`config.mk`:
```
export PLATFORM = asap7
export DESIGN_NAME = id_hazard_scheduler
export DESIGN_NICKNAME = d
export VERILOG_FILES = /design/src/rtl/id_hazard_scheduler.sv
export SDC_FILE = /design/constraint.sdc
export NUM_CORES = 1
export LEC_CHECK = 0
export ABC_AREA = 1
export BUFFER_PORTS_ARGS = -buffer_cell BUFx2_ASAP7_75t_R
export CAP_MARGIN = 20
export CORE_ASPECT_RATIO = 0.5
export CORE_MARGIN = 0.75
export CORE_UTILIZATION = 50
export CORNER = BC
export CTS_CLUSTER_SIZE = 30
export DETAILED_ROUTE_END_ITERATION = 6
export PLACE_DENSITY = 0.73
export SLEW_MARGIN = 30
export SYNTH_ARGS = -nofsm -noshare
export SYNTH_HDL_FRONTEND = slang
export SYNTH_SLANG_ARGS = --single-unit
```
`constraint.sdc`:
```
# times in ps, capacitances in fF
create_clock -name clock -period 530 [get_ports clock]
set_input_delay 106 -clock clock [delete_from_list [all_inputs] [get_ports clock]]
set_output_delay 106 -clock clock [all_outputs]
set_load 5 [all_outputs]
```
`src/rtl/id_hazard_scheduler.sv`:
```
// id_hazard_scheduler
// In-order issue control between decode and execute. A 32-entry scoreboard
// tracks registers with pending writes. Each cycle the decode-stage
// instruction either issues, stalls fetch/decode on a RAW/WAW hazard, or is
// squashed while a control-flow redirect from execute is being flushed.
module id_hazard_scheduler #(
   parameter int FLUSH_CYCLES = 2
) (
   input  logic        clock,
   input  logic        reset,
   input  logic        id_valid,
   input  logic [6:0]  id_opcode,
   input  logic [4:0]  id_rs1,
   input  logic [4:0]  id_rs2,
   input  logic [4:0]  id_rd,
   input  logic        wb_valid,
   input  logic [4:0]  wb_rd,
   input  logic        ex_redirect,
   output logic        issue,
   output logic        stall_fetch,
   output logic        stall_decode,
   output logic        flush,
   output logic [31:0] busy_map
);

   typedef enum logic [0:0] {
      RUN    = 1'b0,
      SQUASH = 1'b1
   } schedState_t;

   localparam logic [2:0] FlushLoad = 3'(FLUSH_CYCLES);

   schedState_t state_q, state_d;
   logic [2:0]  cnt_q, cnt_d;
   logic [31:0] busyMap_q, busyMap_d;

   logic        usesRs1;
   logic        usesRs2;
   logic        writesRd;
   logic [31:0] wbMask;
   logic [31:0] setMask;
   logic [31:0] effBusy;
   logic        hazard;
   logic        flushActive;

   // Decode the opcode class into which register fields are actually used.
   always_comb begin
      usesRs1  = 1'b0;
      usesRs2  = 1'b0;
      writesRd = 1'b0;
      case (id_opcode)
         7'b0110011: begin usesRs1 = 1'b1; usesRs2 = 1'b1; writesRd = 1'b1; end
         7'b0100011,
         7'b1100011: begin usesRs1 = 1'b1; usesRs2 = 1'b1; end
         7'b0010011,
         7'b0000011,
         7'b1100111: begin usesRs1 = 1'b1; writesRd = 1'b1; end
         7'b0110111,
         7'b0010111,
         7'b1101111: begin writesRd = 1'b1; end
         default:    begin end
      endcase
   end

   // A same-cycle writeback satisfies a read (write-first regfile), and x0 is never busy.
   always_comb begin
      wbMask  = wb_valid ? (32'h1 << wb_rd) : 32'h0;
      effBusy = busyMap_q & ~wbMask & ~32'h1;
      hazard  = id_valid & ((usesRs1  & effBusy[id_rs1]) |
                            (usesRs2  & effBusy[id_rs2]) |
                            (writesRd & effBusy[id_rd]));
   end

   // Issue/stall/flush decisions; a flush overrides a stall and reset forces all low.
   always_comb begin
      flushActive  = ex_redirect | (state_q == SQUASH);
      issue        = reset & id_valid & ~hazard & ~flushActive;
      stall_fetch  = reset & id_valid & hazard & ~flushActive;
      stall_decode = reset & id_valid & hazard & ~flushActive;
      flush        = reset & flushActive;
      busy_map     = busyMap_q;
   end

   // Scoreboard next state: retire clears first, then an issuing writer sets its bit.
   always_comb begin
      setMask   = (issue && writesRd && (id_rd != 5'd0)) ? (32'h1 << id_rd) : 32'h0;
      busyMap_d = ((busyMap_q & ~wbMask) | setMask) & ~32'h1;
   end

   // Squash sequencing: a redirect (re)loads the counter, leaving after the cnt==1 cycle.
   always_comb begin
      state_d = state_q;
      cnt_d   = cnt_q;
      case (state_q)
         RUN: begin
            if (ex_redirect) begin
               state_d = SQUASH;
               cnt_d   = FlushLoad;
            end
         end
         SQUASH: begin
            if (ex_redirect) begin
               cnt_d = FlushLoad;
            end else if (cnt_q == 3'd1) begin
               state_d = RUN;
               cnt_d   = 3'd0;
            end else begin
               cnt_d = cnt_q - 3'd1;
            end
         end
         default: begin
            state_d = RUN;
            cnt_d   = 3'd0;
         end
      endcase
   end

   // State, counter and scoreboard registers with synchronous active-low clear.
   always_ff @(posedge clock) begin
      if (!reset) begin
         state_q   <= RUN;
         cnt_q     <= 3'd0;
         busyMap_q <= 32'h0;
      end else begin
         state_q   <= state_d;
         cnt_q     <= cnt_d;
         busyMap_q <= busyMap_d;
      end
   end

endmodule

```
Word level (Yosys, flattened, before mapping)
Cells that the tools add are included.
Word-level totals
  bits in registers: 36
  bits of input ports: 32
  output and inout bits: 36
  logic and storage cells: 65
Operators by class
  add/sub/neg operators: 1
  order comparisons: 3
  equality and inequality tests: 11
  shifts and indexed selects: 2
  multiplexer cells: 19
  bitwise operators: 19
  reduce and logical (&&, ||, !) cells: 6
Operators by type and width (count)
  $mux W32: 2
  $shl A1 B5 Y32 const A: 2
  $and A32 B32 Y32: 1
  $not A32 Y32: 1
  $or A32 B32 Y32: 1
  $eq A7 B6 Y1 const B: 3
  $eq A7 B7 Y1 const B: 3
  $lt A5 B6 Y1 const B: 3
  $bmux W1 S5: 3
  $eq A7 B5 Y1 const B: 2
  $and A1 B1 Y1: 10
  $mux W1: 9
  $mux W3: 3
  $eq A7 B2 Y1 const B: 1
  $reduce_or A7 Y1: 1
  $pmux W3 S2: 1
  $reduce_or A6 Y1: 1
  $reduce_bool A5 Y1: 1
  $eq A3 B1 Y1 const B: 1
  $not A1 Y1: 3
  $or A1 B1 Y1: 3
  $reduce_or A3 Y1: 1
  $sub A3 B1 Y3 const B: 1
  $logic_and A1 B1 Y1: 2
  2 further kinds: 2

Depth between registers and ports, before layout
Gate-level depths: netlist of run 1.
  depth in word-level cells: 17
  depth in mapped cells: 17
  gate-level depth less buffers: 15

Worst setup path before layout of run 1
No wires, ideal clock.
  path type: input to output
  start point: input port wb_rd[1]
  end point: output port stall_fetch
  data arrival time: 299.6 ps
  data required time: 424.0 ps
  setup slack: 124.4 ps
  cell stages on the path: 14
  buffers on the path: 2
  path through: BUFx6f > INVx5 > NOR3x2 > AND2x2 > AOI21x1 > INVx2 > NAND2x1 > AOI21x1 > NOR2x1 > NOR2x1 > NOR2x1 > NOR2x2 > AOI21x1 > BUFx2
On the way
  cells in the longest elaborated chain, start to end: 12
  elaborated cells on any way between the ends: 18
  classes of those cells: shift: 1; mux: 7; bitwise: 10
Ends and longest elaborated chain
  from (decl): RTL line 17  | input logic [4:0] wb_rd,
  $shl A1 B5 Y32 (*): RTL line 67  | wbMask = wb_valid ? (32'h1 << wb_rd) : 32'h0;
  $mux W32 (*): RTL line 67
  $not A32 Y32 (*): RTL line 68  | effBusy = busyMap_q & ~wbMask & ~32'h1;
  $and A32 B32 Y32 (*): RTL line 68
  $bmux W1 S5, on equally long branches: RTL line 69, 70
  $mux W1, on equally long branches: RTL line 69, 70
  $and A1 B1 Y1, on equally long branches: RTL line 69, 70
  $or A1 B1 Y1: RTL line 69  | hazard = id_valid & ((usesRs1 & effBusy[id_rs1]) |
  $or A1 B1 Y1 (*): RTL line 70  | (usesRs2 & effBusy[id_rs2]) |
  $and A1 B1 Y1 (*): RTL line 69
  $and A1 B1 Y1 (*) (2 in series)
  to (decl): RTL line 20  | output logic stall_fetch,
Every way passes the cells marked *; elsewhere a longest branch is shown, timed or not. The select of a mux whose other input is x is not followed.

Final worst setup path of run 1
  start point: input port wb_rd[4]
  end point: output port issue
On the way
  cells in the longest elaborated chain, start to end: 13
  elaborated cells on any way between the ends: 19
  classes of those cells: shift: 1; mux: 7; bitwise: 11
Ends and longest elaborated chain
  $shl A1 B5 Y32 (*): RTL line 67
  $mux W32 (*): RTL line 67
  $not A32 Y32 (*): RTL line 68
  $and A32 B32 Y32 (*): RTL line 68
  $bmux W1 S5, on equally long branches: RTL line 69, 70
  $mux W1, on equally long branches: RTL line 69, 70
  $and A1 B1 Y1, on equally long branches: RTL line 69, 70
  $or A1 B1 Y1: RTL line 69
  $or A1 B1 Y1 (*): RTL line 70
  $and A1 B1 Y1 (*): RTL line 69
  $not A1 Y1 (*): RTL line 77  | issue = reset & id_valid & ~hazard & ~flushActive;
  $and A1 B1 Y1 (*) (2 in series): RTL line 77
  to (decl): RTL line 19  | output logic issue,
Marked as above.

==> results of run 1 <==
cell usage after synthesis, types with 3 or more instances:
master and count:
AND2x2 9, AND3x1 22, AO21x1 7, AOI211x1 3
AOI21x1 87, AOI22x1 4, BUFx12f 5, BUFx2 11
BUFx3 3, BUFx6f 3, DFFHQNx1 35, INVx1 84
INVx2 10, NAND2x1 34, NAND2x2 3, NAND3x1 37
NAND3x2 3, NOR2x1 47, NOR2x2 7, NOR3x1 5
OA21x2 4, OAI21x1 42, OR4x1 3
cell families (layout without fill, tap and decap cells):
kind of cell    after synthesis  after routing  share of synthesized area, %
other cells                   1              1                        0.0779
flops                        35             35                          18.2
simple gates                175            175                          35.4
xor+xnor                      1              1                         0.286
compound gates              155            155                          32.4
buf+inv                     122            174                          13.7
area by class of cell:
| type | instances | area [um2] | share of cell area, % |
|---|---|---|---|
| flip-flops and latches | 35 | 10.2 | 16.8 |
| repair buffers | 69 | 5.19 | 8.57 |
| multi-input cells | 331 | 38.2 | 63.1 |
| clock buffers | 8 | 0.816 | 1.35 |
| inverters | 97 | 4.53 | 7.48 |
| tie cells | 1 | 0.0437 | 0.0722 |
| well taps | 54 | 1.57 | 2.60 |
path summary, 6_finish.rpt:
path                                                end  cells after the start              startpoint
worst min register to register   busy_map[1]$_SDFF_PN0_                      3  busy_map[1]$_SDFF_PN0_
worst min-delay path             busy_map[1]$_SDFF_PN0_                      3  busy_map[1]$_SDFF_PN0_
worst max-delay path                              issue                     14                wb_rd[4]
worst max register to register  busy_map[23]$_SDFF_PN0_                     13  busy_map[4]$_SDFF_PN0_
per-layer routing:
metal	GRT usage [%]	wire length, um
M2	29.1	557
M3	19.8	556
M4	4.58	177
M5	1.77	28
M6	0	5
M7	0	0
critical path: cells and delay by family:
family,cells,cell delay (ps)
buffers and inverters,4,72
AND/OR/NAND/NOR,7,127
AO/OA/AOI/OAI,3,37
through the flow:
step                utilization, %  cell area (um2)  total power, mW
floorplan                        -             56.1            0.163
global placement              54.7             59.6            0.170
detailed placement            54.8             59.8            0.171
CTS                           55.6             60.6            0.238
global route                  55.6             60.6            0.243
finish                        55.6             60.6            0.237
state kept, by name (all words and copies together), names as in the netlist:
| name | count |
|---|---|
| busy_map | 31 |
| cnt_q | 3 |
| state_q | 1 |
power by group through the flow:
| stage | Clock (mW) | Combinational [mW] | Sequential (mW) |
|---|---|---|---|
| 6_report | 0.0692 | 0.0673 | 0.101 |
| 5_1_grt | 0.0723 | 0.0701 | 0.101 |
| 4_1_cts | 0.0700 | 0.0669 | 0.101 |
| 3_5_place_dp | 0 | 0.0667 | 0.104 |
| 3_3_place_gp | 0 | 0.0661 | 0.104 |
| 2_1_floorplan | 0 | 0.0583 | 0.104 |
==> reports/metrics.cfg, run 1 <==
[critical_path]
critical_path_class=primary input to primary output
cp.required_ps=424
critPathMaxStageDelay_ps=36
crit_path_max_fanout=14
cp-end-kind=primary output
cp_common_cell=NAND2x1
path_cells=BUFx2 -> NAND2x2 -> INVx2 -> NAND3x1 -> NAND2x1 -> OAI22x1 -> OAI21x1 -> NAND2x1 -> NAND2x1 -> AOI21x1 -> NAND2x1 -> NAND3x2 -> INVx1 -> BUFx2
r2r_setup_slack_ps=246
cp.arrival_ps=348
critPathLaunchType=primary input
cp_slowest_cell=NAND3x1

[synthesis]
yosysWarnings=1
synth_fp_nets=521
syn_inst=489
postSynth.asyncResetShare_pct=0
synth_area_per_cell_um2=0.115
yosys-top-cells-area=DFFHQNx1, AOI21x1, NAND3x1, OAI21x1, NOR2x1
synth_area_leader_cell=DFFHQNx1
synthFlopType=DFFHQNx1
netlist_area_um2=56.1
synth.top_cell.area_share_pct=18.2
synth-seq-area-share_pct=18.2
ys_seq_elements=35
yosysUniqueCellTypes=39

[die]
ios=68
initial_utilization_pct=51.5
die_w_um=16.5
die_y_um=8.99
rows=27
die-area_um2=148
core-area_um2=109

[finish]
final_cell_mix=AOI21x1, INVx1, BUFx2, NOR2x1, OAI21x1
syn2layout_area_growth_pct=7.89
diodes=0
fin_cells=595
final_common_cell=AOI21x1
nets=572
fillerInstances=629
layout-drive-gt1-share_pct=22.9

[timing]
worst_pin_slew_ps=137
timing.hold.ws_ps=52.2
setup_slack_ps=76.3
fin_crit_ps=454
post-route-period-util_pct=85.6
setup_viol=0
drv_slew=0
finalHoldViolCount=0
finalSetupTns_ps=0
finClkSkew_ps=2.22
relSlewSlack_pct=57.1
fmaxAchievable_ghz=2.20
rsz0062_at_grt=false

[hold_path]
hp-class=register to register

[global_route]
track_usage_pct=11.4
grt_pass1_vias=3985
grt_max_degree=34
grt_pass1_wl_mm=2.05
grt_overflow=0

[power_and_ir_drop]
clockPowerShare_pct=29.2
p_int_uw=154
swShare_pct=35.2
ir_drop_mv=1.09
power_frac_seq_pct=42.4
power_leakage_nw=35.0
powerDensity_mw_per_mm2=3920
pwr-share-comb_pct=28.4
switching_power_uw=83.6

[routing]
drc=0
first_iter_violations=46
first_pass_iters=4
post_drt_via_cell_ratio=7.32
avgRoutedWirePerCell_um=2.23
antenna_left=0
wirelength_mm=1.33
vias=4356

[placement]
dp_hpwl_mm=1.07
place_ws_ps=78.3
gp_congestion=0.601
port_buffers=66
dp.cells=587

[clock_network]
insertion_delay_ps=42
cts_buffers=5
clockRootBuffer=BUFx4
clock-sinks=35
htreeDepth=2
path_clk_slew_ps=16
max-clock-path-buffers=2
ctsResizeCount=0
tritoncts=built
cts_hold_buf=0
cts_setup_buffers=0

[flow_run]
max_cap_violations=0

[outcome]
outcome=completed

(Power assumes the default switching activity.)
==> run 2, diff against run 1 <==
Settings changed: MAX_ROUTING_LAYER set to M5.
Clock period 530 ps to 506 ps, I/O delays scaled along.
==> run 2 against run 1 <==
Compared with the run above:
- cell count unchanged
- register-to-register slack got worse by 24 ps
- sequential share of layout area about the same
- critical path depth stayed put
- wire length shrank 0.38%
- utilization grew 0.067 points
- largest cell class unchanged
- die area unchanged
- largest power group unchanged
- non-clock buffer count unchanged
- highest routed layer is now M5
- clock power grew 13%
==> reports/metrics.cfg, run 2 (synthesized netlist as in run 1, its figures left out) <==
[die]
rows=27  ; unchanged
die-area_um2=148  ; unchanged
die_y_um=8.99  ; unchanged
die_w_um=16.5  ; unchanged
core-area_um2=109  ; unchanged
ios=68  ; unchanged
initial_utilization_pct=51.5  ; unchanged

[power_and_ir_drop]
ir_drop_mv=1.64  ; was 1.09 mV
power_leakage_nw=35.1  ; was 35.0 nW
swShare_pct=34.3  ; was 35.2%
switching_power_uw=87.1  ; was 83.6 uW
power_frac_seq_pct=41.5  ; was 42.4%
total_power_uw=254  ; was 237 uW
p_int_uw=167  ; was 154 uW
powerDensity_mw_per_mm2=4190  ; was 3920 mW/mm2
clockPowerShare_pct=30.8  ; was 29.2%
pwr-share-comb_pct=27.7  ; was 28.4%

[routing]
antenna_left=0  ; unchanged
avgRoutedWirePerCell_um=2.22  ; was 2.23 um
wirelength_mm=1.32  ; was 1.33 mm
first_iter_violations=61  ; was 46
first_pass_iters=4  ; unchanged
drc=0  ; unchanged
post_drt_via_cell_ratio=7.53  ; was 7.32
vias=4482  ; was 4356

[timing]
worst_pin_slew_ps=131  ; was 137 ps
finClkSkew_ps=3.19  ; was 2.22 ps
setup_viol=0  ; unchanged
drv_slew=0  ; unchanged
relSlewSlack_pct=59.1  ; was 57.1%
finalSetupTns_ps=0  ; unchanged
setup_slack_ps=59.5  ; was 76.3 ps
fin_crit_ps=446
finalHoldViolCount=0  ; unchanged
fmaxAchievable_ghz=2.24
post-route-period-util_pct=88.2
rsz0062_at_grt=false  ; unchanged

[clock_network]
insertion_delay_ps=43  ; was 42 ps
ctsResizeCount=0  ; unchanged
path_clk_slew_ps=16  ; about the same
tritoncts=built  ; unchanged
htreeDepth=2  ; unchanged
cts_buffers=5  ; unchanged
clockRootBuffer=BUFx4  ; unchanged
cts_setup_buffers=0  ; unchanged
max-clock-path-buffers=2  ; unchanged
cts_hold_buf=0  ; unchanged
clock-sinks=35  ; unchanged

[global_route]
grt_pass1_vias=3899  ; was 3985
grt_max_degree=33  ; was 34
grt_overflow=0  ; unchanged
track_usage_pct=14.6  ; was 11.4%
grt_pass1_wl_mm=2.03  ; was 2.05 mm

[hold_path]
hp-class=register to register  ; unchanged
hp-start=busy_map[1]$_SDFF_PN0_  ; unchanged
hold_depth=3  ; unchanged
min_to=busy_map[1]$_SDFF_PN0_  ; unchanged

[critical_path]
cp-end-kind=primary output  ; unchanged
cp.required_ps=405  ; was 424 ps
critPathLaunchType=primary input  ; unchanged
crit_path_max_fanout=14  ; unchanged
r2r_start=busy_map[22]$_SDFF_PN0_  ; was busy_map[4]$_SDFF_PN0_
r2r_setup_slack_ps=221  ; was 246 ps
cp.arrival_ps=345  ; was 348 ps
critical_path_class=primary input to primary output  ; unchanged
rr_worst_depth=13  ; unchanged
r2r_end=busy_map[20]$_SDFF_PN0_  ; was busy_map[23]$_SDFF_PN0_

[finish]
diodes=0  ; unchanged
syn2layout_area_growth_pct=8.02  ; was 7.89%
final_cell_mix=AOI21x1, INVx1, BUFx2, NOR2x1, OAI21x1  ; unchanged
final_common_cell=AOI21x1  ; unchanged
largest_reg_flops=31  ; unchanged
nets=572  ; unchanged
layout-drive-gt1-share_pct=22.9  ; unchanged
fillerInstances=639  ; was 629

[placement]
dp_hpwl_mm=1.06  ; was 1.07 mm
port_buffers=66  ; unchanged
place_ws_ps=64.7  ; was 78.3 ps
gp_congestion=0.693  ; was 0.601

[flow_run]
max_cap_violations=0  ; unchanged

[outcome]
outcome=completed  ; unchanged

run 2: how the worst max path moves through the flow:
stage	startpoint	end	slack [ps]	cells past startpoint
floorplan	wb_rd[1]	stall_fetch	110	14
global placement	wb_rd[4]	issue	63	14
detailed placement	wb_rd[4]	issue	65	14
CTS	wb_rd[4]	issue	64	14
global route	wb_rd[4]	issue	52	14
finish	wb_rd[4]	issue	60	14
run 2: per-stage QoR:
stage                     instance area (um2)  hold slack, ps  util, %  instances
after floorplan                          56.1            48.7        -        489
after global placement                   59.6            51.2     54.7        586
after detailed placement                 59.8            51.3     54.8        587
after CTS                                60.7            51.6     55.6        595
after global routing                     60.7            54.8     55.6        595
final                                    60.7            52.3     55.6        595
run 2: layer usage:
| metal | vias to the layer above | global-route usage [%] | routed length, um |
|---|---|---|---|
| M4 | 52 | 3.31 | 172 |
| M2 | 2379 | 29.8 | 563 |
| M5 | 0 | 2.12 | 35 |
| M7 | - | - | 0 |
| M1 | 1689 | - | - |
| M3 | 362 | 19.3 | 548 |
| M6 | 0 | - | 0 |
run 2: final cells by class:
type / count / area (um2) / share of cell area [%]
Clock buffer: 8 / 0.889 / 1.47
Inverter: 97 / 4.53 / 7.48
Multi-Input combinational cell: 331 / 38.2 / 63.0
Sequential cell: 35 / 10.2 / 16.8
Tap cell: 54 / 1.57 / 2.60
Tie cell: 1 / 0.0437 / 0.0721
Timing Repair Buffer: 69 / 5.19 / 8.56
run 2: power groups by stage:
stage | Clock (mW) | Sequential [mW] | Combinational [mW]
floorplan | 0 | 0.109 | 0.0611
global placement | 0 | 0.109 | 0.0692
detailed placement | 0 | 0.109 | 0.0699
CTS | 0.0783 | 0.106 | 0.0700
global route | 0.0821 | 0.105 | 0.0732
finish | 0.0783 | 0.105 | 0.0705
run 2: worst max-delay path, stage by stage:
cell and delay [ps]:
BUFx2 16, NAND2x2 13, INVx2 28, NAND3x1 37, NAND2x1 23, OAI22x1 16, OAI21x1 11, NAND2x1 12
NAND2x1 10, AOI21x1 11, NAND2x1 16, NAND3x2 18, INVx1 7, BUFx2 19
